==> src/rtl/cpu_types_pkg.sv <==
// Shared CPU datapath types: the machine word and the instruction-cache frame.
package cpu_types_pkg;

    localparam int CPU_WORD_W = 32;

    typedef logic [CPU_WORD_W-1:0] word_t;

    // One cache frame. The tag is stored right-aligned (address >> (IDX_W+2)),
    // so the upper bits of the field are zero for any realistic set count.
    typedef struct packed {
        logic  valid;
        word_t tag;
        word_t data;
    } icache_frame_t;

endpackage

==> src/rtl/icache_dm_array.sv <==
// Frame storage for icache_dm: SETS frames, one write port, combinational read.
// Valid bits are cleared synchronously on rst; tag/data are left uninitialised.
// With ICACHE_PREFETCH_EN defined, a second read port looks up the next line.
module icache_dm_array
    import cpu_types_pkg::*;
#(
    parameter int SETS = 16,
    localparam int IDX_W = $clog2(SETS)
) (
    input  logic             clk,
    input  logic             rst,
    input  logic             we,
    input  logic [IDX_W-1:0] widx,
    input  word_t            wtag,
    input  word_t            wdata,
    input  logic [IDX_W-1:0] ridx,
    output icache_frame_t    rframe
`ifdef ICACHE_PREFETCH_EN
    ,
    input  logic [IDX_W-1:0] pidx,
    output icache_frame_t    pframe
`endif
);

    logic [SETS-1:0] valid_bits;
    word_t           tag_mem  [SETS];
    word_t           data_mem [SETS];

    // Valid bits: cleared by reset, set by a fill. A fill racing reset is dropped.
    always_ff @(posedge clk) begin
        if (rst) begin
            valid_bits <= '0;
        end else if (we) begin
            valid_bits[widx] <= 1'b1;
        end
    end

    // Tag/data storage: no reset, written only by a fill outside reset.
    always_ff @(posedge clk) begin
        if (we && !rst) begin
            tag_mem[widx]  <= wtag;
            data_mem[widx] <= wdata;
        end
    end

    assign rframe.valid = valid_bits[ridx];
    assign rframe.tag   = tag_mem[ridx];
    assign rframe.data  = data_mem[ridx];

`ifdef ICACHE_PREFETCH_EN
    assign pframe.valid = valid_bits[pidx];
    assign pframe.tag   = tag_mem[pidx];
    assign pframe.data  = data_mem[pidx];
`endif

endmodule

==> src/rtl/icache_dm.sv <==
// Direct-mapped, one-word-per-frame instruction cache. Hits are served in the
// same cycle; a miss requests the word from the memory controller over
// iREN/iaddr, holds until iwait falls, fills the frame and returns to IDLE.
// Optional macro ICACHE_PREFETCH_EN adds a single next-line prefetch after
// every demand fill (no chaining, no wrap past 0xFFFFFFFC).
module icache_dm
    import cpu_types_pkg::*;
#(
    parameter int SETS   = 16,
    parameter int WORD_W = 32
) (
    input  logic              CLK,
    input  logic              RST,
    input  logic              imemREN,
    input  logic [WORD_W-1:0] imemaddr,
    output logic              ihit,
    output logic [WORD_W-1:0] imemload,
    output logic              iREN,
    output logic [WORD_W-1:0] iaddr,
    input  logic              iwait,
    input  logic [WORD_W-1:0] iload
);

    localparam int IDX_W = $clog2(SETS);

`ifdef ICACHE_PREFETCH_EN
    typedef enum logic [1:0] {IDLE, FETCH, PREFETCH} state_t;
`else
    typedef enum logic [0:0] {IDLE, FETCH} state_t;
`endif

    function automatic logic [IDX_W-1:0] idx_of(input word_t a);
        return a[IDX_W+1:2];
    endfunction

    function automatic word_t tag_of(input word_t a);
        return a >> (IDX_W + 2);
    endfunction

    state_t        state;
    word_t         miss_addr;
    icache_frame_t rd_frame;
    logic          tag_match;
    logic          fill;

    assign tag_match = rd_frame.valid && (rd_frame.tag == tag_of(imemaddr));
    assign fill      = (state != IDLE) && !iwait;
    assign iaddr     = miss_addr;

    // imemload is only meaningful with ihit; an invalid frame reads as zero so
    // the output is clean straight out of reset despite the unreset data array.
    assign imemload  = rd_frame.valid ? rd_frame.data : '0;

`ifdef ICACHE_PREFETCH_EN
    word_t         next_addr;
    icache_frame_t pf_frame;
    logic          pf_skip;
    logic          unused_pf_data;

    assign next_addr      = miss_addr + 32'd4;
    assign pf_skip        = (miss_addr == 32'hFFFF_FFFC) ||
                            (pf_frame.valid && (pf_frame.tag == tag_of(next_addr)));
    assign unused_pf_data = ^pf_frame.data;
`endif

    icache_dm_array #(.SETS(SETS)) u_array (
        .clk    (CLK),
        .rst    (RST),
        .we     (fill),
        .widx   (idx_of(miss_addr)),
        .wtag   (tag_of(miss_addr)),
        .wdata  (iload),
        .ridx   (idx_of(imemaddr)),
        .rframe (rd_frame)
`ifdef ICACHE_PREFETCH_EN
        ,
        .pidx   (idx_of(next_addr)),
        .pframe (pf_frame)
`endif
    );

    // Hit decode: full service in IDLE; during a prefetch only frames other
    // than the one being filled may hit; never during a demand fetch.
    always_comb begin
        ihit = 1'b0;
        case (state)
            IDLE:     ihit = imemREN && tag_match;
`ifdef ICACHE_PREFETCH_EN
            PREFETCH: ihit = imemREN && tag_match &&
                             (idx_of(imemaddr) != idx_of(miss_addr));
`endif
            default:  ihit = 1'b0;
        endcase
    end

    // Miss/fill sequencer with registered iREN and request address.
    always_ff @(posedge CLK) begin
        if (RST) begin
            state     <= IDLE;
            miss_addr <= '0;
            iREN      <= 1'b0;
        end else begin
            case (state)
                IDLE: begin
                    if (imemREN && !tag_match) begin
                        miss_addr <= {imemaddr[WORD_W-1:2], 2'b00};
                        iREN      <= 1'b1;
                        state     <= FETCH;
                    end
                end
                FETCH: begin
                    if (!iwait) begin
`ifdef ICACHE_PREFETCH_EN
                        if (pf_skip) begin
                            iREN  <= 1'b0;
                            state <= IDLE;
                        end else begin
                            miss_addr <= next_addr;
                            state     <= PREFETCH;
                        end
`else
                        iREN  <= 1'b0;
                        state <= IDLE;
`endif
                    end
                end
`ifdef ICACHE_PREFETCH_EN
                PREFETCH: begin
                    if (!iwait) begin
                        iREN  <= 1'b0;
                        state <= IDLE;
                    end
                end
`endif
                default: begin
                    iREN  <= 1'b0;
                    state <= IDLE;
                end
            endcase
        end
    end

endmodule

==> config.mk <==
export PLATFORM = ihp-sg13g2
export DESIGN_NAME = icache_dm
export DESIGN_NICKNAME = d
export VERILOG_FILES = /design/src/rtl/cpu_types_pkg.sv /design/src/rtl/icache_dm_array.sv /design/src/rtl/icache_dm.sv
export SDC_FILE = /design/constraint.sdc
export NUM_CORES = 1
export LEC_CHECK = 0
export BUFFER_PORTS_ARGS = -buffer_cell sg13g2_buf_4
export CAP_MARGIN = 20
export CORE_ASPECT_RATIO = 0.8
export CORE_MARGIN = 24
export CORE_UTILIZATION = 40
export DETAILED_ROUTE_END_ITERATION = 8
export PLACE_DENSITY = 0.58
export SYNTH_ARGS = -nofsm -noshare
export SYNTH_HDL_FRONTEND = slang
export SYNTH_SLANG_ARGS = --single-unit
==> constraint.sdc <==
create_clock -name CLK -period 1.9 [get_ports CLK]
set_input_delay 0.19 -clock CLK [delete_from_list [all_inputs] [get_ports CLK]]
set_output_delay 0.19 -clock CLK [all_outputs]
set_load 0.01 [all_outputs]
==> Word level (Yosys, flattened, before mapping) <==
Memories as Yosys holds them, arrays and structs flattened.
Index checks and enable logic that the tools add are counted.
{ "op_classes": {"magnitude_cmp": 3, "n_eq_ne": 3, "mux": 14, "n_bitwise": 2, "n_reduce_logical": 11} }
{ "ops": {"columns": ["cell", "n"], "rows": [
  ["32-bit by 26-bit == test with 1-bit output", 1],
  ["32-bit two-way mux", 1],
  ["16-bit bitwise OR", 1],
  ["4-bit by 5-bit less-than comparator with 1-bit output, second input constant", 2],
  ["1-bit two-way mux", 9],
  ["1-bit logical AND", 6],
  ["1-bit binary-select mux with 4-bit select", 1],
  ["1-bit demux with 4-bit select", 1],
  ["4-bit by 1-bit greater-or-equal comparator with 1-bit output, second input constant", 1],
  ["2-bit != test, second input constant", 2],
  ["1-bit case mux with 2 select lines", 2],
  ["2-bit AND reduction", 2],
  ["1-bit zero test", 3],
  ["1-bit inverter", 1]
]} }
{ "totals": {"regBits": 48, "ramBits": 928, "inputBits": 68, "output_inout_bits": 66, "elab_cells": 39, "n_memories": 2} }
{ "mem_list": {"columns": ["memory", "depth", "width", "read_ports", "rd_ports_with_merged_regs", "wr", "line_no", "rtl"], "rows": [
  ["u_array.data_mem", 16, 32, 1, 0, 1, "icache_dm_array.sv:27", "word_t data_mem [SETS];"],
  ["u_array.tag_mem", 16, 26, 1, 0, 1, "icache_dm_array.sv:26", "word_t tag_mem [SETS];"]
]} }

==> Depth between registers and ports, before layout <==
{ "depth": {"word_depth": 7, "mapped_depth": 15, "depth_no_buf": 9} }

==> By module <==
From an unflattened synthesis, not the netlist that was laid out.
{ "hier_totals": {"hier_cells": 3149, "area_unflattened_um2": 90165.3} }
{ "modules_own_cells": {"columns": ["mod", "instances", "cells_per_inst", "area_each_um2", "seq_area_each_um2"], "rows": [
  ["icache_dm_array", 1, 2929, 86336.9, 50948.4],
  ["icache_dm", 1, 220, 3828.4, 1567.6]
]} }

==> Worst setup path before layout <==
OpenSTA, ideal clock, no wires.
{ "synth_timing": {"path_type": "input -> register", "start": "input port imemaddr[4]", "end": "register miss_addr[5] (netlist: iaddr[5])", "setup_time_ps": 118, "arrival_ps": 1716, "required_time_ps": 1782, "path_slack_ps": 66, "stages": 14, "path_buffers": 5, "cell_sequence": "buf_16 > buf_16 > buf_16 > mux4_1 > mux2_1 > xor2_1 > nor2_2 > nand4_1 > a221oi_1 > nand4_1 > and2_1 > buf_8 > buf_16 > mux2_1"} }
{ "synth_between": {"elab_chain_len": 6, "word_cells_on_any_way": 8, "cone_classes": "1 x eq/ne; 2 x mux; 4 x reduce/logical; 1 x memory"} }
{ "synth_lines": {"columns": ["element", "line_no", "rtl"], "rows": [
  ["from (decl)", "icache_dm.sv:15", "input logic [WORD_W-1:0] imemaddr,"],
  ["memory 16 x 26 bit or 1-bit binary-select mux with 4-bit select (tied branches)", null, null],
  ["32-bit by 26-bit == test with 1-bit output or 1-bit two-way mux (tied branches)", "icache_dm.sv:46, icache_dm_array.sv:46", null],
  ["1-bit logical AND (*)", "icache_dm.sv:46", "assign tag_match = rd_frame.valid && (rd_frame.tag == tag_of(imemaddr));"],
  ["1-bit zero test (*)", "icache_dm.sv:105", "if (imemREN && !tag_match) begin"],
  ["1-bit logical AND (*)", "icache_dm.sv:105", null],
  ["2-bit AND reduction (no source line) (*)", null, null],
  ["to (signal assigned)", "icache_dm.sv:106", "miss_addr <= {imemaddr[WORD_W-1:2], 2'b00};"],
  ["to (decl)", "icache_dm.sv:41", "word_t miss_addr;"]
]} }
Every way passes the cells marked *; elsewhere a longest branch is shown, timed or not. The select of a mux whose other input is x is not followed.
A chain may end at the register's enable or synchronous reset.

==> Worst setup path after layout <==
{ "layout_timing": {"start": "memory u_array.tag_mem[13][3] in the netlist's numbering", "end": "output port ihit"} }
{ "layout_between": {"elab_chain_len": 5} }
{ "layout_lines": {"columns": ["element", "line_no", "rtl"], "rows": [
  ["from (decl)", "icache_dm_array.sv:26", null],
  ["memory 16 x 26 bit", null, null],
  ["32-bit by 26-bit == test with 1-bit output", "icache_dm.sv:46", null],
  ["1-bit logical AND", "icache_dm.sv:46", null],
  ["1-bit logical AND", "icache_dm.sv:87", "IDLE: ihit = imemREN && tag_match;"],
  ["1-bit two-way mux", "icache_dm.sv:86", "case (state)"],
  ["to (decl)", "icache_dm.sv:16", "output logic ihit,"]
]} }
No other way between the ends.

==> run_results.csv <==
group,metric,value,unit
final_layout,fin_cells,4449,
clock_network,clock-sinks,976,
die,row_count,106,
synth,ys_seq_area_share,58.02,%
power,ir_worst_vdd,0.009621,V
final_layout,layout_commonest_cell,"mux2_1",
setup_path,path_class,"reg -> out",
routing,drc,0,
die,core,0.2033,mm²
die,start_util,40.54,%
power,p_switching,8155,µW
global_routing,grt_start_max_net_pins,17,
power,comb_power_share,5.8,%
place,placed_area,0.09358,mm²
setup_path,path_delay_family,"simple AND/OR/NAND/NOR gates",
clock_network,clockBufferDepth,4,
setup_path,cp_cell_sequence,"mux2_1, mux4_1, mux2_1, xnor2_1, nand3_1, nor4_2, buf_2, nand4_1, buf_4, buf_8, nor2b_2, buf_8",
synth,synth_area_per_cell,28.54,µm²
synth,synthDistinctLibCells,32,
place,port_buffers,129,
run_status,violations,"max-fanout violations, negative setup slack",
synth,synthesis.area,0.08241,mm²
timing,timing.fmax,416.0,MHz
timing,setup_viol,33,
timing,worst_slack,-504.1,ps
routing,vias,25690,
routing,postRouteAntennaNets,0,
power,p_int,44710,µW
final_layout,fin_area,0.1033,mm²
routing,drt_iter0_drc,841,
die,nWellTaps,0,
min_path,hold_path_class,"in -> reg",
timing,slew_headroom,80.49,%
setup_path,start_kind,"flop",
global_routing,grt_pass1_vias,29020,
power,clkPwrFrac,38.0,%
routing,wirelength_metal2,81210,µm
setup_path,cp.required,1710,ps
die,die_h,454.0,µm
routing,drtPass1Iterations,4,
power,p_seq_share,56.2,%
setup_path,worst_path_largest_cell_delay,210,ps
setup_path,critical_path.max_fanout,2,
setup_path,crit_buf_inv,4,
final_layout,n_antenna_cell,0,
setup_path,arrival,2210,ps
final_layout,fin_util,50.84,%
run_status,status,"finished, violations left",
timing,timing.final.max_slew_violations,0,
run,max_cap_viol_count,0,
die,die_w,555.5,µm
timing,drv_fanout,1,
global_routing,grt_antenna_before_repair,0,
timing,min_period,2404,ps
routing,wl_metal3,78710,µm
die,fp.dieArea,0.2522,mm²
clock_network,clk_pin_slew,20,ps
global_routing,grt_pass1_wl,235800,µm
synth,syn_inst,2887,
clock_network,cts_tree,"done",
synth,ys_ff_latch,976,
place,hpwl,119300,µm
final_layout,drive_above_1_share,12.50,%
synth,yosysWarnings,1,
routing,wire_per_inst,36.15,µm
power,power_density,511.6,mW/mm²
global_routing,track_usage,8.161,%
power,leakage,7.042,µW
timing,tightest_slew,489.2,ps
power,switching_share,15.42,%
timing,rsz0062_at_grt,"yes",
setup_path,cp-end-kind,"output pin",
final_layout,fin_nets,4513,
global_routing,grt_remaining_overflow,0,
clock_network,cts_root_buf,"buf_16",
place,dp.cells,4216,
clock_network,htree_num_levels,5,
timing,final.setup_skew,20.04,ps
routing,dr_wl_metal4,889,µm
routing,drt_wl_total,160800,µm
routing,routed_via_density,5.775,
die,io_pins,134,
timing,fin_crit_sh,126.5,%
final_layout,mostFrequentLayoutCells,"mux2_1 (1051), tiehi (976), dfrbpq_1 (973)",
final_layout,area_growth,25.41,%
place,routabilityCongestion,0.4755,
clock_network,cts_buffers,171,
timing,hold_viol_final,0,
setup_path,slowest_stage,"mux4_1",
clock_network,insertion_delay,420,ps
-- worst paths after layout --
check,start,to,slack [ps],cells after the start
setup / recovery,u_array.tag_mem[13][3],ihit,-500,12
hold / removal,imemaddr[9],iaddr[9],60,3
setup reg to reg,u_array.tag_mem[13][3],iaddr[22],-200,13
hold reg to reg,u_array.valid_bits[14],u_array.valid_bits[14],300,2
-- worst register-to-register path: stages, from the launching register on --
cell	delay, ps
dfrbpq_1	170
mux2_1	120
mux4_1	210
mux2_1	130
xnor2_1	150
nand3_1	200
nor4_2	150
buf_2	130
nand4_1	130
buf_4	130
and2_2	130
buf_8	110
buf_16	90
mux2_1	120
-- metal layers --
layer	GRT usage (%)	share of wire [%]	vias up
Metal5	0	0	-
Metal4	0	0.55	0
Metal3	14.70	49	107
Metal2	18.20	51	11840
Metal1	-	-	13750
-- power groups by stage --
stage               Combinational, µW  Sequential, µW  Clock (µW)
finish                           3050           29700       20100
detailed placement               2880           29900           0
global route                     3310           29800       21100
global placement                 2870           29900           0
CTS                              3030           29700       20300
floorplan                        2210           29800           0
-- Yosys cell counts (all sizes together) --
library cell | count | area share, %
nor4 | 4 | 0.066
xnor2 | 35 | 0.62
a22oi | 4 | 0.053
nand2b | 11 | 0.12
dfrbpq | 976 | 58
tielo | 1 | 0.0088
and4 | 1 | 0.018
nor2b | 96 | 1.1
o21ai | 19 | 0.21
nand2 | 22 | 0.19
buf | 329 | 3.8
and3 | 1 | 0.015
and2 | 4 | 0.044
xor2 | 14 | 0.25
inv | 17 | 0.11
a21oi | 12 | 0.13
a21o | 1 | 0.015
nor3 | 3 | 0.033
tiehi | 1 | 0.0088
nor2 | 18 | 0.16
nand4 | 4 | 0.053
nand3 | 5 | 0.055
mux2 | 1051 | 23
a221oi | 4 | 0.070
mux4 | 254 | 12
-- area by class of cell --
class                           count  area [µm²]
Clock buffer                      177        8029
Sequential cell                   976       47820
Inverter                           17       96.16
Tie cell                          978        7098
Multi-Input combinational cell   1563       31500
Timing Repair Buffer              738        8807
Fill cell                       10570       99940
-- what timing repair did --
item | CTS | global route
pin swaps | 5 | 4
hold buffers | 48 | 0
resized for setup | 100 | 51
endpoints found under the hold margin | 87 | 0
setup buffers | 5 | 7
endpoints found under the setup margin | 65 | 169
-- state kept, by name (all words and copies together) (netlist names) --
register            count
u_array.tag_mem       416
iaddr                  30
iREN                    1
u_array.data_mem      512
u_array.valid_bits     16
state                   1
-- kinds of logic after synthesis --
group           count (synthesis)  share of synthesized area [%]
mux                          1305                          34.88
flops                         976                          58.02
simple gates                  169                          1.819
compound gates                 40                         0.4798
buf+inv                       346                          3.915
xor+xnor                       49                         0.8631
other cells                     2                        0.01761
-- per-stage QoR --
stage | hold slack [ps] | total power, µW | setup WS, ps | TNS, ps
after floorplan | 275.2 | 31960 | 66.00 | 0
after global placement | 288.7 | 32790 | -902.0 | -38270
after detailed placement | 289.1 | 32810 | -828.2 | -37360
after CTS | 1.612 | 53030 | -667.0 | -7757
after global routing | 4.454 | 54170 | -796.8 | -12370
final | 64.64 | 52870 | -504.1 | -6116
Power figures use the tool's default switching activity.
